Note: the PDK is modified. The flow below ran on IHP SG13G2 with a modified .lib file, in which the cells' delays, pin capacitances and power were randomly rescaled. The results are therefore not those of the original IHP SG13G2. The other PDK files (.lef, .gds, wire RC) are unchanged.

[src/rtl/sync_fifo_pkg.sv]
// sync_fifo_pkg: shared defaults and pointer type for sync_fifo.
// Provides DEF_DEPTH/DEF_WIDTH/DEF_PTR_WIDTH and ptr_t (address + wrap bit).
package sync_fifo_pkg;

    localparam int DEF_DEPTH     = 16;
    localparam int DEF_WIDTH     = 8;
    localparam int DEF_PTR_WIDTH = 4;

    typedef logic [DEF_PTR_WIDTH:0] ptr_t;

endpackage

[src/rtl/sync_fifo_mem.sv]
// sync_fifo_mem: DEPTH x WIDTH storage, synchronous write, async read.
// Ports: clk_i, we_i, waddr_i, wdata_i, raddr_i, rdata_o (unregistered).
module sync_fifo_mem
    import sync_fifo_pkg::*;
#(
    parameter int DEPTH     = DEF_DEPTH,
    parameter int WIDTH     = DEF_WIDTH,
    parameter int PTR_WIDTH = DEF_PTR_WIDTH
) (
    input  logic                 clk_i,
    input  logic                 we_i,
    input  logic [PTR_WIDTH-1:0] waddr_i,
    input  logic [WIDTH-1:0]     wdata_i,
    input  logic [PTR_WIDTH-1:0] raddr_i,
    output logic [WIDTH-1:0]     rdata_o
);

    // Storage is deliberately left unreset.
    logic [WIDTH-1:0] mem_q [DEPTH];

    always_ff @(posedge clk_i) begin
        if (we_i) begin
            mem_q[waddr_i] <= wdata_i;
        end
    end

    assign rdata_o = mem_q[raddr_i];

endmodule

[src/rtl/sync_fifo.sv]
// sync_fifo: single-clock FIFO with full/empty status and error pulses.
// Ports: clk_i, rst_i (async high), wdata_i/wr_en_i/full_o/wr_error_o,
// rdata_o/rd_en_i/empty_o/rd_error_o; count_o when SYNC_FIFO_COUNT_EN.
module sync_fifo
    import sync_fifo_pkg::*;
#(
    parameter int DEPTH     = DEF_DEPTH,
    parameter int WIDTH     = DEF_WIDTH,
    parameter int PTR_WIDTH = DEF_PTR_WIDTH
) (
    input  logic             clk_i,
    input  logic             rst_i,
    input  logic [WIDTH-1:0] wdata_i,
    output logic             full_o,
    input  logic             wr_en_i,
    output logic             wr_error_o,
    output logic [WIDTH-1:0] rdata_o,
    output logic             empty_o,
    input  logic             rd_en_i,
    output logic             rd_error_o
`ifdef SYNC_FIFO_COUNT_EN
   ,output logic [PTR_WIDTH:0] count_o
`endif
);

    logic [PTR_WIDTH:0] wr_ptr_q, wr_ptr_d;
    logic [PTR_WIDTH:0] rd_ptr_q, rd_ptr_d;
    logic [WIDTH-1:0]   rdata_q, rdata_d;
    logic               wr_err_q, wr_err_d;
    logic               rd_err_q, rd_err_d;
    logic [WIDTH-1:0]   mem_rdata;
    logic               wr_acc;
    logic               rd_acc;

    // Extra MSB distinguishes full from empty when addresses coincide.
    assign empty_o = (wr_ptr_q == rd_ptr_q);
    assign full_o  = (wr_ptr_q[PTR_WIDTH-1:0] == rd_ptr_q[PTR_WIDTH-1:0])
                  && (wr_ptr_q[PTR_WIDTH] != rd_ptr_q[PTR_WIDTH]);

    assign wr_acc = wr_en_i && !full_o;
    assign rd_acc = rd_en_i && !empty_o;

    sync_fifo_mem #(
        .DEPTH     (DEPTH),
        .WIDTH     (WIDTH),
        .PTR_WIDTH (PTR_WIDTH)
    ) u_mem (
        .clk_i   (clk_i),
        .we_i    (wr_acc),
        .waddr_i (wr_ptr_q[PTR_WIDTH-1:0]),
        .wdata_i (wdata_i),
        .raddr_i (rd_ptr_q[PTR_WIDTH-1:0]),
        .rdata_o (mem_rdata)
    );

    always_comb begin
        wr_ptr_d = wr_ptr_q;
        rd_ptr_d = rd_ptr_q;
        rdata_d  = rdata_q;
        wr_err_d = wr_en_i && full_o;
        rd_err_d = rd_en_i && empty_o;
        if (wr_acc) begin
            wr_ptr_d = wr_ptr_q + 1'b1;
        end
        if (rd_acc) begin
            rd_ptr_d = rd_ptr_q + 1'b1;
            rdata_d  = mem_rdata;
        end
    end

    always_ff @(posedge clk_i or posedge rst_i) begin
        if (rst_i) begin
            wr_ptr_q <= '0;
            rd_ptr_q <= '0;
            rdata_q  <= '0;
            wr_err_q <= 1'b0;
            rd_err_q <= 1'b0;
        end else begin
            wr_ptr_q <= wr_ptr_d;
            rd_ptr_q <= rd_ptr_d;
            rdata_q  <= rdata_d;
            wr_err_q <= wr_err_d;
            rd_err_q <= rd_err_d;
        end
    end

    assign rdata_o    = rdata_q;
    assign wr_error_o = wr_err_q;
    assign rd_error_o = rd_err_q;

`ifdef SYNC_FIFO_COUNT_EN
    // Modular difference gives 0..DEPTH thanks to the wrap bit.
    assign count_o = wr_ptr_q - rd_ptr_q;
`endif

endmodule

[config.mk]
export PLATFORM = ihp-sg13g2
export DESIGN_NAME = sync_fifo
export DESIGN_NICKNAME = d
export VERILOG_FILES = /design/src/rtl/sync_fifo_pkg.sv /design/src/rtl/sync_fifo_mem.sv /design/src/rtl/sync_fifo.sv
export SDC_FILE = /design/constraint.sdc
export NUM_CORES = 1
export LEC_CHECK = 0
export BUFFER_PORTS_ARGS = -buffer_cell sg13g2_buf_2
export CORE_MARGIN = 30
export CORE_UTILIZATION = 40
export DETAILED_ROUTE_END_ITERATION = 8
export LIB_FILES = /design/modified/sg13g2_stdcell_typ_1p20V_25C.lib
export PLACE_DENSITY_LB_ADDON = 0.25
export SLEW_MARGIN = 10
export SYNTH_ARGS = -nofsm -noshare
export SYNTH_HDL_FRONTEND = slang
export SYNTH_HIERARCHICAL = 1
export SYNTH_SLANG_ARGS = --single-unit
[constraint.sdc]
create_clock -name clk_i -period 5.5 [get_ports clk_i]
set_input_delay 0 -clock clk_i [delete_from_list [all_inputs] [get_ports clk_i]]
set_output_delay 0 -clock clk_i [all_outputs]
set_load 0.02 [all_outputs]
[ihp-sg13g2_excerpts/config.mk]
# From ihp-sg13g2/config.mk (excerpt)
# The design's config.mk overrides what is set with ?=.
export DONT_USE_CELLS += \
sg13g2_lgcp_1 \
sg13g2_sighold \
sg13g2_slgcp_1 \
sg13g2_dfrbp_2
export MIN_ROUTING_LAYER    ?= Metal2
export MAX_ROUTING_LAYER    ?= Metal5
[ihp-sg13g2_excerpts/tech.lef]
# From ihp-sg13g2/lef/sg13g2_tech.lef (excerpt)
LAYER Metal2
  TYPE ROUTING ;
  DIRECTION VERTICAL ;
  PITCH 0.48 ;
  WIDTH 0.20 ;
END Metal2
LAYER Metal3
  TYPE ROUTING ;
  DIRECTION HORIZONTAL ;
  PITCH 0.42 ;
  WIDTH 0.20 ;
END Metal3
LAYER Metal4
  TYPE ROUTING ;
  DIRECTION VERTICAL ;
  PITCH 0.48 ;
  WIDTH 0.20 ;
END Metal4
LAYER Metal5
  TYPE ROUTING ;
  DIRECTION HORIZONTAL ;
  PITCH 0.42 ;
  WIDTH 0.20 ;
END Metal5
# From ihp-sg13g2/lef/sg13g2_stdcell.lef (excerpt)
SITE CoreSite
  CLASS CORE ;
  SIZE 0.48 BY 3.78 ;
END CoreSite
[ihp-sg13g2_excerpts/setRC.tcl]
# From ihp-sg13g2/setRC.tcl (excerpt)
# Resistance in kohm and capacitance in pF, per um of wire. Final timing uses extracted values instead.
set_layer_rc -layer Metal2 -resistance 2.53519E-03 -capacitance 1.69121E-04
set_layer_rc -layer Metal3 -resistance 1.54329E-03 -capacitance 1.82832E-04
set_layer_rc -layer Metal4 -resistance 6.31424E-04 -capacitance 1.66454E-04
set_layer_rc -layer Metal5 -resistance 6.84051E-04 -capacitance 8.57431E-05
set_wire_rc -signal -resistance 2.07259E-03 -capacitance 1.73072E-04
set_wire_rc -clock -resistance 2.48603E-03 -capacitance 1.44812E-04
[ihp-sg13g2_excerpts/modified/cells.lib]
/* modified .lib: these are not the original PDK's values */
/* An excerpt, not the whole library; the values are the modified ones that the flow read. Cells:
   for some kinds of gate, the type with the most instances after synthesis of run 1. It also covers
   part of the worst setup path after layout of run 1. Delay tables are given for some arcs of that
   path, cut to the rows and columns near its slews and loads. Of an arc's conditions, only those
   that set its delay on the path are kept. The other tables are samples, cut to their first index
   points. Everything else is left out. */
/* /design/modified/sg13g2_stdcell_typ_1p20V_25C.lib (modified) */
library (sg13g2_stdcell_typ_1p20V_25C) {
  delay_model : table_lookup;
  capacitive_load_unit (1,pf);
  leakage_power_unit : "1pW";
  time_unit : "1ns";
  voltage_unit : "1V";
  nom_voltage : 1.2;
  power_lut_template (POWER_7x7ds1) {
    variable_1 : input_transition_time;
    variable_2 : total_output_net_capacitance;
  }
  lu_table_template (TIMING_DELAY_7x7ds1) {
    variable_1 : input_net_transition;
    variable_2 : total_output_net_capacitance;
  }
  power_lut_template (passive_POWER_7x1ds1) {
    variable_1 : input_transition_time;
  }
  cell (sg13g2_a22oi_1) {
    area : 10.8486;
    cell_leakage_power : 99.9828;
    pin (Y) {
      direction : "output";
      function : "!((A1*A2)+(B1*B2))";
      timing () {
        related_pin : "A1";
        timing_sense : negative_unate;
        timing_type : combinational;
        cell_rise (TIMING_DELAY_7x7ds1) {
          index_1 ("0.0186, 0.0966");
          index_2 ("0.001, 0.0234");
          values ( \
            "0.0746239, 0.256059", \
            "0.113199, 0.302021" \
          );
        }
      }
    }
    pin (A1) {
      direction : "input";
      capacitance : 0.00204838;
    }
    pin (A2) {
      direction : "input";
      capacitance : 0.00204316;
    }
    pin (B1) {
      direction : "input";
      capacitance : 0.00200499;
    }
    pin (B2) {
      direction : "input";
      capacitance : 0.00199016;
    }
  }
  cell (sg13g2_and2_1) {
    area : 9.072;
    cell_leakage_power : 148.619;
    pin (X) {
      direction : "output";
      function : "(A*B)";
      timing () {
        related_pin : "A";
        timing_sense : positive_unate;
        timing_type : combinational;
        cell_rise (TIMING_DELAY_7x7ds1) {
          index_1 ("0.0186, 0.0966");
          index_2 ("0.001, 0.0234, 0.039");
          values ( \
            "0.0994462, 0.202623, 0.268178", \
            "0.147731, 0.252368, 0.317808" \
          );
        }
      }
    }
    pin (A) {
      direction : "input";
      capacitance : 0.00231373;
    }
    pin (B) {
      direction : "input";
      capacitance : 0.00230787;
    }
  }
  cell (sg13g2_buf_1) {
    area : 7.2576;
    cell_leakage_power : 146.722;
    pin (X) {
      direction : "output";
      function : "A";
      timing () {
        related_pin : "A";
        timing_sense : positive_unate;
        timing_type : combinational;
        cell_rise (TIMING_DELAY_7x7ds1) {
          index_1 ("0.0186, 0.0966, 0.174");
          index_2 ("0.001, 0.0234");
          values ( \
            "0.0611321, 0.141837", \
            "0.102058, 0.18355", \
            "0.127659, 0.210058" \
          );
        }
      }
      internal_power () {
        related_pin : "A";
        rise_power (POWER_7x7ds1) {
          index_1 ("0.0186, 0.0966, 0.174");
          index_2 ("0.001, 0.0234, 0.039");
          values ( \
            "0.00451439, 0.00483829, 0.00482997", \
            "0.00430001, 0.0045655, 0.00462617", \
            "0.00433002, 0.00452478, 0.00453159" \
          );
        }
      }
    }
    pin (A) {
      direction : "input";
      capacitance : 0.00194652;
    }
  }
  cell (sg13g2_dfrbpq_1) {
    area : 48.9888;
    cell_leakage_power : 449.254;
    pin (Q) {
      direction : "output";
      function : "IQ";
      timing () {
        related_pin : "CLK";
        timing_sense : non_unate;
        timing_type : rising_edge;
        cell_fall (TIMING_DELAY_7x7ds1) {
          index_1 ("0.0186, 0.0966");
          index_2 ("0.0234, 0.039");
          values ( \
            "0.271853, 0.31685", \
            "0.320909, 0.366084" \
          );
        }
      }
    }
    pin (CLK) {
      direction : "input";
      capacitance : 0.00182799;
      internal_power () {
        rise_power (passive_POWER_7x1ds1) {
          index_1 ("0.0186, 0.0966, 0.174");
          values ( \
            "0.0150236, 0.0144983, 0.0145342" \
          );
        }
      }
    }
    pin (D) {
      direction : "input";
      capacitance : 0.000936949;
    }
    pin (RESET_B) {
      direction : "input";
      capacitance : 0.0033572;
    }
    ff (IQ,IQN) {
      clear : "RESET_B'";
      clocked_on : "CLK";
      next_state : "D";
    }
  }
  cell (sg13g2_inv_1) {
    area : 5.4432;
    cell_leakage_power : 80.6441;
    pin (Y) {
      direction : "output";
      function : "!(A)";
      timing () {
        related_pin : "A";
        timing_sense : negative_unate;
        timing_type : combinational;
        cell_rise (TIMING_DELAY_7x7ds1) {
          index_1 ("0.0966, 0.174");
          index_2 ("0.001, 0.0234, 0.039");
          values ( \
            "0.0629368, 0.201259, 0.2723", \
            "0.0781457, 0.254427, 0.333754" \
          );
        }
      }
    }
    pin (A) {
      direction : "input";
      capacitance : 0.00192119;
    }
  }
  cell (sg13g2_mux2_1) {
    area : 18.144;
    cell_leakage_power : 285.753;
    pin (X) {
      direction : "output";
      function : "(!S*A0)+(S*A1)";
      timing () {
        related_pin : "S";
        timing_sense : negative_unate;
        timing_type : combinational;
        when : "(A0 * !A1)";
        cell_fall (TIMING_DELAY_7x7ds1) {
          index_1 ("1.263, 2.5074");
          index_2 ("0.001, 0.0234");
          values ( \
            "0.323633, 0.389022", \
            "0.404676, 0.471689" \
          );
        }
      }
      internal_power () {
        related_pin : "S";
        rise_power (POWER_7x7ds1) {
          index_1 ("0.0186, 0.0966, 0.174");
          index_2 ("0.001, 0.0234, 0.039");
          values ( \
            "0.010166, 0.0105923, 0.0106231", \
            "0.0100637, 0.0104683, 0.0105337", \
            "0.0100287, 0.0103541, 0.0104231" \
          );
        }
      }
    }
    pin (A0) {
      direction : "input";
      capacitance : 0.00236347;
    }
    pin (A1) {
      direction : "input";
      capacitance : 0.00245192;
    }
    pin (S) {
      direction : "input";
      capacitance : 0.00429276;
    }
  }
  cell (sg13g2_nand2_1) {
    area : 7.2576;
    cell_leakage_power : 98.3072;
    pin (Y) {
      direction : "output";
      function : "!(A*B)";
    }
    pin (A) {
      direction : "input";
      capacitance : 0.00253962;
    }
    pin (B) {
      direction : "input";
      capacitance : 0.00262075;
    }
  }
  cell (sg13g2_nand2b_1) {
    area : 9.072;
    pin (Y) {
      direction : "output";
      function : "!(!A_N*B)";
      timing () {
        related_pin : "B";
        timing_sense : negative_unate;
        timing_type : combinational;
        cell_fall (TIMING_DELAY_7x7ds1) {
          index_1 ("0.0966, 0.174, 0.3294");
          index_2 ("0.001, 0.0234, 0.039");
          values ( \
            "0.0990939, 0.272105, 0.377212", \
            "0.12219, 0.322106, 0.432451", \
            "0.152292, 0.404627, 0.528494" \
          );
        }
      }
    }
    pin (A_N) {
      direction : "input";
      capacitance : 0.00197312;
    }
    pin (B) {
      direction : "input";
      capacitance : 0.00266233;
    }
  }
  cell (sg13g2_nor2_1) {
    area : 7.2576;
    cell_leakage_power : 77.1189;
    pin (Y) {
      direction : "output";
      function : "!(A+B)";
    }
    pin (A) {
      direction : "input";
      capacitance : 0.00258458;
    }
    pin (B) {
      direction : "input";
      capacitance : 0.0024812;
    }
  }
  cell (sg13g2_nor3_1) {
    area : 9.072;
    pin (Y) {
      direction : "output";
      function : "!(A+B+C)";
      timing () {
        related_pin : "B";
        timing_sense : negative_unate;
        timing_type : combinational;
        cell_rise (TIMING_DELAY_7x7ds1) {
          index_1 ("0.174, 0.3294, 0.6408");
          index_2 ("0.039, 0.0648, 0.108");
          values ( \
            "0.679649, 1.01236, 1.56806", \
            "0.758241, 1.09232, 1.64822", \
            "0.903885, 1.25234, 1.81404" \
          );
        }
      }
    }
    pin (A) {
      direction : "input";
      capacitance : 0.00255933;
    }
    pin (B) {
      direction : "input";
      capacitance : 0.00256892;
    }
    pin (C) {
      direction : "input";
      capacitance : 0.00246395;
    }
  }
  cell (sg13g2_o21ai_1) {
    area : 9.072;
    cell_leakage_power : 124.107;
    pin (Y) {
      direction : "output";
      function : "!((A1+A2)*B1)";
      timing () {
        related_pin : "A2";
        timing_sense : negative_unate;
        timing_type : combinational;
        cell_fall (TIMING_DELAY_7x7ds1) {
          index_1 ("0.0966, 0.174, 0.3294");
          index_2 ("0.001, 0.0234, 0.039");
          values ( \
            "0.114495, 0.308796, 0.427775", \
            "0.137746, 0.361703, 0.486322", \
            "0.165252, 0.446902, 0.586526" \
          );
        }
      }
    }
    pin (A1) {
      direction : "input";
      capacitance : 0.0030344;
    }
    pin (A2) {
      direction : "input";
      capacitance : 0.00300654;
    }
    pin (B1) {
      direction : "input";
      capacitance : 0.00288867;
    }
  }
  cell (sg13g2_or3_1) {
    area : 12.7008;
    cell_leakage_power : 154.842;
    pin (X) {
      direction : "output";
      function : "(A+B+C)";
      timing () {
        related_pin : "A";
        timing_sense : positive_unate;
        timing_type : combinational;
        cell_rise (TIMING_DELAY_7x7ds1) {
          index_1 ("0.0186, 0.0966, 0.174");
          index_2 ("0.001, 0.0234, 0.039");
          values ( \
            "0.106518, 0.218125, 0.290247", \
            "0.173979, 0.286237, 0.358293", \
            "0.219844, 0.333904, 0.405897" \
          );
        }
      }
    }
    pin (A) {
      direction : "input";
      capacitance : 0.00204944;
    }
    pin (B) {
      direction : "input";
      capacitance : 0.00199683;
    }
    pin (C) {
      direction : "input";
      capacitance : 0.00189843;
    }
  }
  cell (sg13g2_tiehi) {
    area : 7.2576;
    cell_leakage_power : 41.2269;
    pin (L_HI) {
      direction : "output";
      function : "1";
    }
  }
  cell (sg13g2_xnor2_1) {
    area : 14.5152;
    cell_leakage_power : 151.918;
    pin (Y) {
      direction : "output";
      function : "!(A^B)";
      timing () {
        related_pin : "A";
        timing_sense : positive_unate;
        timing_type : combinational;
        when : "B";
        cell_fall (TIMING_DELAY_7x7ds1) {
          index_1 ("0.0966, 0.174");
          index_2 ("0.001, 0.0234, 0.039");
          values ( \
            "0.150495, 0.287209, 0.378049", \
            "0.183545, 0.320933, 0.411675" \
          );
        }
      }
    }
    pin (A) {
      direction : "input";
      capacitance : 0.00416012;
    }
    pin (B) {
      direction : "input";
      capacitance : 0.00376535;
    }
  }
}
The following results are with the modified .lib, not the original.
After elaboration in Yosys (flattened, before gate mapping)
Memories as Yosys holds them, arrays and structs flattened. A register that Yosys moved wholly into a read port is not among the register bits. Cells that the tools add are included. Widths: inputs -> output; s select.

$add $sub $neg: 2. Eq/ne operators: 3. Multiplexer cells: 2. Reductions and logical operators: 7.

Operator list (number): $add 5x1->5 const B (2); $eq 5x5->1 (1); $logic_and 1x1->1 (5); $eq 4x4->1 (1); $logic_not 1->1 (2); $mux 1 (2); $ne 1x1->1 (1).

Register bits after elaboration: 12. Bits in writable memories: 128. Input bits: 12. Output and inout port bits: 12. Logic and storage cells: 19. Memories: 1.

Memory list: u_mem.mem_q (words 16, bits a word 8, read ports 1, clocked after Yosys merged registers in 1, wr ports 1, line sync_fifo_mem.sv:19) `logic [WIDTH-1:0] mem_q [DEPTH];`.

Depth between registers and ports, before layout
Gate-level depths: netlist of run 1.

Word-level depth: 6. Depth in mapped cells: 9. Mapped depth without buffers: 7.

Hierarchy
Netlist of run 1, hierarchy kept.

Modules (own cells, without submodules): sync_fifo_mem (times used 1, cells each 386, area each 10760.6 µm²); sync_fifo (times used 1, cells each 113, area each 1948.7 µm²).

Least setup slack after synthesis of run 1
No wires, ideal clock.

Path type: reg2reg. Start: register wr_ptr_q[0]. End: memory u_mem/mem_q[13][0] (netlist bit). Arrival: 1.794 ns. Path slack: 3.552 ns. Cell stages (with the launch flop): 10. Buffers on the path: 2. Clock period less this slack: 1.948 ns. Cell sequence: dfrbpq_1 -> xnor2_1 -> nand4_1 -> buf_4 -> o21ai_1 -> inv_1 -> nand3b_1 -> nor2_1 -> buf_2 -> mux2_1.

Word-level cells in the longest chain between the ends: 6.

Ends and longest elaborated chain: start: declaration (line sync_fifo.sv:26) `logic [PTR_WIDTH:0] wr_ptr_q, wr_ptr_d;`; start signal: assignment (line sync_fifo.sv:79) `wr_ptr_q <= wr_ptr_d;`; $eq 4x4->1 (line sync_fifo.sv:37) `assign full_o = (wr_ptr_q[PTR_WIDTH-1:0] == rd_ptr_q[PTR_WIDTH-1:0])`; $logic_and 1x1->1 (line sync_fifo.sv:38) `&& (wr_ptr_q[PTR_WIDTH] != rd_ptr_q[PTR_WIDTH]);`; $logic_not 1->1 (line sync_fifo.sv:40) `assign wr_acc = wr_en_i && !full_o;`; $logic_and 1x1->1 (line sync_fifo.sv:40); net wr_acc (line sync_fifo.sv:32) `logic wr_acc;`; $mux 1 (line sync_fifo_mem.sv:22) `if (we_i) begin`; $mux 1 (implied by the code) (line sync_fifo_mem.sv:23) `mem_q[waddr_i] <= wdata_i;`; end: declaration (line sync_fifo_mem.sv:19).

The timed path passes the listed nets, and every way through them passes these cells.

Worst setup path in the final report of run 1
Start: register wr_ptr_q[2]. End: memory u_mem/mem_q[12][2] (netlist bit).

Same word-level chain as after synthesis.

Cells and area after synthesis of run 1, for the excerpt's cell types
Cells by type: dfrbpq_1 (number 148, area of all instances 7250.3 µm²); mux2_1 (number 137, area of all instances 2485.7 µm²); buf_1 (number 26, area of all instances 188.7 µm²); a22oi_1 (number 16, area of all instances 173.6 µm²); nor2_1 (number 16, area of all instances 116.1 µm²); nand2_1 (number 12, area of all instances 87.1 µm²); inv_1 (number 12, area of all instances 65.3 µm²); o21ai_1 (number 8, area of all instances 72.6 µm²); xnor2_1 (number 7, area of all instances 101.6 µm²); nor3_1 (number 7, area of all instances 63.5 µm²); and2_1 (number 4, area of all instances 36.3 µm²); nand2b_1 (number 4, area of all instances 36.3 µm²); or3_1 (number 1, area of all instances 12.7 µm²); tiehi (number 1, area of all instances 7.3 µm²); types not in the excerpt (14) (number 100, area of all instances 2012.2 µm²); all cells (number 499, area of all instances 12709.3 µm²).

Worst setup path after layout of run 1, arc by arc
Extracted parasitics: loads include the wires, and delays are computed at the effective capacitance, not at the whole load.

Path type: reg2reg. Launch clock arrival: 0.4380 ns.

Arc by arc: dfrbpq_1 (arc CLK -> Q, transitions rise -> fall, wire delay to the input 0.0000 ns, input transition 0.0282 ns, fanout 7, output load 0.0283 pF, arc delay 0.2918 ns, output arrival 0.7298 ns); xnor2_1 (arc A -> Y, transitions fall -> fall, wire delay to the input 0.0003 ns, input transition 0.1200 ns, fanout 2, output load 0.0067 pF, arc delay 0.1951 ns, output arrival 0.9253 ns); nand4_1 (arc C -> Y, transitions fall -> rise, wire delay to the input 0.0001 ns, input transition 0.0976 ns, fanout 4, output load 0.0149 pF, arc delay 0.1828 ns, output arrival 1.1082 ns); o21ai_1 (arc A2 -> Y, transitions rise -> fall, wire delay to the input 0.0001 ns, input transition 0.1464 ns, fanout 2, output load 0.0103 pF, arc delay 0.2178 ns, output arrival 1.3260 ns); inv_1 (arc A -> Y, transitions fall -> rise, wire delay to the input 0.0002 ns, input transition 0.1586 ns, fanout 4, output load 0.0144 pF, arc delay 0.1755 ns, output arrival 1.5018 ns); nand2b_1 (arc B -> Y, transitions rise -> fall, wire delay to the input 0.0001 ns, input transition 0.1447 ns, fanout 4, output load 0.0157 pF, arc delay 0.2377 ns, output arrival 1.7396 ns); nor3_1 (arc B -> Y, transitions fall -> rise, wire delay to the input 0.0001 ns, input transition 0.1844 ns, fanout 8, output load 0.0756 pF, arc delay 1.1551 ns, output arrival 2.8948 ns); mux2_1 (arc S -> X, transitions rise -> fall, wire delay to the input 0.0036 ns, input transition 1.3954 ns, fanout 1, output load 0.0030 pF, arc delay 0.3380 ns, output arrival 3.2364 ns).

Arrival: 3.2364 ns. Data required time: 5.7766 ns. Path slack: 2.5402 ns.

The following results are with the modified .lib, not the original.
==> run_results.csv, run 1 <==
group,metric,value,unit
cts,cts_resized,0,
grt,grt_pass1_wl,34.4,mm
logic_synthesis,synth-xor-area-share,0.914,%
floorplan,core-area,31600,µm²
logic_synthesis,synth_mux_area_share,29.2,%
cts,clk_latency,440,ps
timing,fin_crit,2960,ps
grt,gr-total-overflow,0,
drt,initialDrtViolationCount,227,
power,power_leakage,867,nW
logic_synthesis,ys.flop_type,"dfrbpq_1",
drt,antenna_left,0,
logic_synthesis,synth_compound_area_share,3.01,%
timing,finClkSkew,3.50,ps
finish,final_core_utilization,48.7,%
finish,diodes,0,
timing,worst_slack,2540,ps
drt,wl,22.3,mm
floorplan,die_h,238,µm
min_path,hold_class,"in2async",
logic_synthesis,syn_area,12700,µm²
drt,drcViolationCount,0,
power,peakVddDrop,6660,µV
finish,layout-drive-gt1-share,10.6,%
logic_synthesis,synth_seq_area_share,57.0,%
logic_synthesis,ys_types,28,
drt,wl_metal3,9.87,mm
drt,routedWlPerCell,31.4,µm
floorplan,design.die.area,56800,µm²
cts,cts_sinks,148,
cts,cts_max_level,5,
setup_path,r2r-end,"u_mem/mem_q[12][2]$_DFFE_PP_",
timing,rsz0062_at_grt,"false",
finish,nets,711,
finish,area_growth,20.8,%
timing,timing.fmax,338,MHz
cts,cts.reportedPaths.clkPinSlew,30,ps
logic_synthesis,synth_comb_area_leader,"multiplexers",
placement,hpwl,15.7,mm
timing,finalSetupTns,0,ps
logic_synthesis,synth_seq_cells,148,
timing,slew_headroom,44.3,%
grt,antenna_found_initial,0,
cts,tritoncts,"done",
floorplan,start_util,40.3,%
finish,final_common_cell,"dfrbpq_1",
finish,stdcell_count,709,
finish,final_cell_mix,"148 x dfrbpq_1, 137 x mux2_1, 128 x tiehi",
setup_path,critical_path_class,"reg2reg",
cts,cts_buffer_depth,3,
setup_path,crit_required,5780,ps
logic_synthesis,syn_area_per_cell,25.5,µm²
setup_path,start_kind,"register",
timing,drv_fanout,1,
logic_synthesis,synth_largest_area_cell,"dfrbpq_1",
setup_path,cp_max_fo,8,
grt,grt_use_total,5.33,%
run_status,violations,"fanout limit",
finish,fill_cells,1734,
drt,route.metal4.wl,422,µm
setup_path,r2r_slack,2540,ps
run,maxCapViolations,0,
timing,tightestPinTransition,1400,ps
drt,first_pass_iters,4,
setup_path,timing.rr.start,"wr_ptr_q[2]$_DFFE_PP0P_",
timing,setup_viol,0,
timing,period_share,53.8,%
setup_path,arrival,3240,ps
placement,gp_congestion,0.486,
drt,metal2_length,12.0,mm
placement,pre_cts_ws,2480,ps
grt,grt_pass1_vias,4780,
placement,place_inst,638,
setup_path,end_kind,"register",
drt,vias,4292,
cts,numCtsBuffers,49,
logic_synthesis,yosysTopAreaCellShare,57.0,%
logic_synthesis,synth_warnings,4,
cts,clk_root_buffer_cell,"buf_8",
run_status,status,"finished, violations left",
logic_synthesis,yosys.area_share.simple,5.28,%
setup_path,rr_worst_depth,7,
placement,io_buffers,23,
timing,maxSlewViolCount,0,
floorplan,well_tap_count,0,
floorplan,std_cell_rows,47,
logic_synthesis,synth_area_leaders,"dfrbpq_1 57%, mux2_1 20%, mux4_1 9.6%",
grt,grt_max_degree,17,
floorplan,die_w,238,µm
logic_synthesis,synth_cells,499,
drt,avgViaCountPerCell,6.05,
timing,finalHoldViolations,0,
floorplan,ios,24,
power,power.density,342,nW/µm²
-- logic make-up after synthesis --
kind of cell / after synthesis
AOI/OAI and AO/OA: 37
xor gates and xnor gates: 8
buffers and inverters: 64
DFF: 148
muxes: 169
other: 1
and+or+nand+nor: 72
-- registers in the layout, indices dropped and copies added (netlist names) --
signal	flops
u_mem/mem_q	128
rdata_o	8
rd_ptr_q	5
wr_ptr_q	5
rd_error_o	1
wr_error_o	1
-- through the flow --
step / hold WS [ps] / cell area, µm² / total power, mW
floorplan: 249 / 13600 / 3.99
global placement: 229 / 13600 / 4.25
detailed placement: 237 / 13600 / 4.28
CTS: 63.1 / 15400 / 5.28
global route: 103 / 15400 / 5.46
finish: 83.1 / 15400 / 5.25
-- where the power goes --
group | internal, mW | switching (mW)
registers | 2.93 | 0.168
logic | 0.738 | 0.421
clock network | 0.685 | 0.312
-- routing by layer --
layer	part of all wire, %	track usage, %
Metal2	54	13.1
Metal4	1.9	0.0453
Metal3	44	8.69
Metal5	0	0
-- critical path: stages (launching register included) --
cell      delay [ps]
dfrbpq_1         290
xnor2_1          200
nand4_1          180
o21ai_1          220
inv_1            180
nand2b_1         240
nor3_1          1160
mux2_1           340
-- cell usage after synthesis, types with 4 or more instances --
cell and count:
a21oi_1 8, nor2_1 16, buf_4 8, inv_1 12, nand3_1 7, o21ai_1 8
a22oi_1 16, xnor2_1 7, mux4_1 32, mux2_1 137, nor3_1 7, dfrbpq_1 148
nand2_1 12, buf_1 26, nand4_1 9, nand2b_1 4, buf_2 15, and2_1 4
a21o_1 5
-- layout make-up --
cell class | instances | area [µm²] | share of cell area, %
inverter | 12 | 65.3 | 0.425
sequential | 148 | 7250 | 47.2
multi-input combinational | 286 | 4880 | 31.7
clock inverter | 12 | 65.3 | 0.425
timing repair buffer | 74 | 670 | 4.36
tie | 128 | 929 | 6.05
clock buffer | 49 | 1500 | 9.79
-- worst max path at each step --
stage                                  from  cells past startpoint                      endpoint
finish              wr_ptr_q[2]$_DFFE_PP0P_                      7  u_mem/mem_q[12][2]$_DFFE_PP_
global placement    wr_ptr_q[1]$_DFFE_PP0P_                      7  u_mem/mem_q[12][2]$_DFFE_PP_
CTS                 wr_ptr_q[2]$_DFFE_PP0P_                      7   u_mem/mem_q[8][7]$_DFFE_PP_
detailed placement  wr_ptr_q[2]$_DFFE_PP0P_                      7   u_mem/mem_q[8][7]$_DFFE_PP_
floorplan           wr_ptr_q[0]$_DFFE_PP0P_                      9  u_mem/mem_q[13][0]$_DFFE_PP_
global route        wr_ptr_q[2]$_DFFE_PP0P_                      7   u_mem/mem_q[8][7]$_DFFE_PP_
-- timing repair --
action                                  4_1_cts  5_1_grt
setup buffers                                 0        0
hold buffers                                 10        0
endpoints found under the hold margin        70        0
endpoints found under the setup margin        0        0
(Power assumes the default switching activity.)
==> run 2, diff against run 1 <==
--- a/config.mk
+++ b/config.mk
@@ -5,6 +5,7 @@
 export SDC_FILE = /design/constraint.sdc
 export NUM_CORES = 1
 export LEC_CHECK = 0
+export ABC_AREA = 1
 export BUFFER_PORTS_ARGS = -buffer_cell sg13g2_buf_2
 export CORE_MARGIN = 30
 export CORE_UTILIZATION = 40
==> constraint.sdc (replaced) <==
create_clock -name clk_i -period 2.9 [get_ports clk_i]
set_input_delay 0 -clock clk_i [delete_from_list [all_inputs] [get_ports clk_i]]
set_output_delay 0 -clock clk_i [all_outputs]
set_load 0.02 [all_outputs]
The following results are with the modified .lib, not the original.
==> run 2 against run 1 <==
Effect of this change:
- the run still ends with fanout limit unresolved
- critical path depth grew 2
- register-to-register slack lost 2300 ps
- synthesized cell count grew 78%
- synthesized area grew 7.8%
- cell count grew 61%
- critical endpoint is now u_mem/mem_q[15][2]$_DFFE_PP_
==> run_results.csv, run 2 <==
group,metric,value,unit
run_status,status,"finished, violations left",
run_status,violations,"fanout limit",
floorplan,ios,24,
cts,clk_latency,440,ps
drt,initialDrtViolationCount,245,
drt,vias,6154,
timing,finClkSkew,6.48,ps
finish,ff_latch_area,7250,µm²
setup_path,start_kind,"register",
grt,antenna_found_initial,0,
grt,grt_pass1_vias,6392,
cts,tritoncts,"done",
placement,io_buffers,23,
timing,setup_viol,0,
placement,hpwl,19.7,mm
timing,drv_fanout,1,
cts,cts.reportedPaths.clkPinSlew,30,ps
setup_path,critical_path_class,"reg2reg",
drt,avgViaCountPerCell,5.39,
floorplan,die_h,245,µm
logic_synthesis,ys_types,26,
logic_synthesis,synth_seq_area_share,52.9,%
logic_synthesis,ys.flop_type,"dfrbpq_1",
setup_path,crit_start,"wr_ptr_q[3]$_DFFE_PP0P_",
drt,wl,26.4,mm
timing,finalHoldViolations,0,
logic_synthesis,synth_cells,890,
cts,cts_sinks,148,
logic_synthesis,synth_area_leaders,"dfrbpq_1 53%, a21oi_1 14%, nor2_1 8.5%",
floorplan,std_cell_rows,48,
setup_path,crit_required,3160,ps
finish,regMostFlops,"u_mem/mem_q",
min_path,hold_class,"in2reg",
timing,period_share,91.3,%
finish,final_cell_mix,"211 x a21oi_1, 161 x nor2_1, 148 x dfrbpq_1",
finish,nets,1144,
logic_synthesis,synth_warnings,4,
grt,grt_use_total,5.86,%
timing,fin_crit,2650,ps
logic_synthesis,syn_area_per_cell,15.4,µm²
cts,cts_buffer_depth,3,
cts,numCtsBuffers,49,
setup_path,rr_worst_depth,9,
grt,gr-total-overflow,0,
logic_synthesis,syn_area,13700,µm²
drt,first_pass_iters,4,
power,power.density,608,nW/µm²
grt,grt_max_degree,17,
logic_synthesis,yosysMostFrequentCell,"a21oi_1",
cts,cts_setup_buffers,0,
finish,area_growth,19.7,%
floorplan,die_w,245,µm
finish,stdcell_count,1142,
setup_path,r2r-end,"u_mem/mem_q[15][2]$_DFFE_PP_",
finish,largest_reg_flops,128,
min_path,holdPathStages,4,
timing,finalSetupTns,0,ps
drt,antenna_left,0,
drt,drcViolationCount,0,
timing,slew_headroom,77.6,%
setup_path,arrival,2910,ps
logic_synthesis,synth_largest_area_cell,"dfrbpq_1",
power,peakVddDrop,9510,µV
finish,multi_input_area,5050,µm²
finish,diodes,0,
floorplan,design.die.area,60000,µm²
setup_path,timing.rr.start,"wr_ptr_q[3]$_DFFE_PP0P_",
logic_synthesis,synth_common_cells,"211 x a21oi_1, 161 x nor2_1, 148 x dfrbpq_1",
cts,cts_resized,0,
grt,grt_pass1_wl,41.3,mm
floorplan,start_util,41.0,%
placement,place_inst,1070,
setup_path,r2r_slack,250,ps
timing,tightestPinTransition,562,ps
drt,routedWlPerCell,23.1,µm
finish,fill_cells,1960,
cts,clk_root_buffer_cell,"buf_8",
timing,rsz0062_at_grt,"false",
setup_path,cp_max_fo,8,
timing,timing.fmax,378,MHz
logic_synthesis,synth_seq_cells,148,
logic_synthesis,yosysTopAreaCellShare,52.9,%
placement,gp_congestion,0.475,
floorplan,well_tap_count,0,
cts,cts_max_level,5,
floorplan,core-area,33400,µm²
run,maxCapViolations,0,
power,power_leakage,892,nW
timing,maxSlewViolCount,0,
finish,final_common_cell,"a21oi_1",
setup_path,end_kind,"register",
finish,layout-drive-gt1-share,9.63,%
setup_path,crit_path_end,"u_mem/mem_q[15][2]$_DFFE_PP_",
-- run 2: worst min-delay path by stage --
stage	startpoint	endpoint	slack, ps
2_1_floorplan	wr_en_i	wr_error_o$_DFF_PP0_	130
3_3_place_gp	wdata_i[6]	u_mem/mem_q[4][6]$_DFFE_PP_	250
3_5_place_dp	wdata_i[5]	u_mem/mem_q[4][5]$_DFFE_PP_	250
4_1_cts	wdata_i[5]	u_mem/mem_q[4][5]$_DFFE_PP_	220
5_1_grt	wdata_i[3]	u_mem/mem_q[4][3]$_DFFE_PP_	240
6_report	wdata_i[5]	u_mem/mem_q[4][5]$_DFFE_PP_	250
-- run 2: cell families (layout without fill, tap and decap cells) --
| group | Yosys count | in the layout | share of synthesized area (%) |
|---|---|---|---|
| muxes | 6 | 6 | 0.795 |
| DFF | 148 | 148 | 52.9 |
| AOI/OAI and AO/OA | 248 | 248 | 16.4 |
| xor gates and xnor gates | 16 | 16 | 1.70 |
| buffers and inverters | 153 | 278 | 10.1 |
| other | 1 | 128 | 0.0530 |
| and+or+nand+nor | 318 | 318 | 18.0 |
-- run 2: area by class of cell --
type	instances	share of cell area (%)
clock buffers	49	9.18
clock inverters	12	0.399
inverters	99	3.57
multi-input cells	588	30.8
flip-flops and latches	148	44.2
tie cells	128	5.67
repair buffers	118	6.10
-- run 2: critical path, stage by stage, from the launching register on --
cell	delay (ps)
dfrbpq_1	330
xnor2_1	200
nand2_1	160
nor3_2	100
nor2_2	210
nand3_1	580
nor2_2	450
buf_1	270
nor2_1	80
a21oi_1	100
-- run 2: report_power, final --
| part | internal, mW | switching, mW | total (mW) |
|---|---|---|---|
| clock | 1.30 | 0.610 | 1.91 |
| sequential | 5.57 | 0.302 | 5.87 |
| combinational | 0.871 | 1.31 | 2.18 |
| total | 7.74 | 2.22 | 9.97 |
-- run 2: timing repair --
item                                   CTS  global route
setup endpoints to repair                0             0
hold buffers                            11             0
endpoints found under the hold margin   23             0
-- run 2: per-layer routing --
layer	wire, µm	vias to the layer above	GRT usage [%]
Metal1	-	3324	-
Metal5	0	-	0
Metal3	12400	70	10.1
Metal4	465	0	0.0355
Metal2	13500	2760	13.7
-- run 2: per-stage QoR --
stage / setup WS [ps] / hold WS [ps] / total power, mW / util (%) / cell area, µm²
floorplan: 833 / 130 / 7.43 / - / 14600
global placement: 443 / 245 / 8.03 / 43.8 / 14600
detailed placement: 349 / 248 / 8.07 / 43.8 / 14600
CTS: 321 / 219 / 10.0 / 49.0 / 16400
global route: 54.7 / 237 / 10.5 / 49.0 / 16400
finish: 251 / 251 / 9.97 / 49.0 / 16400
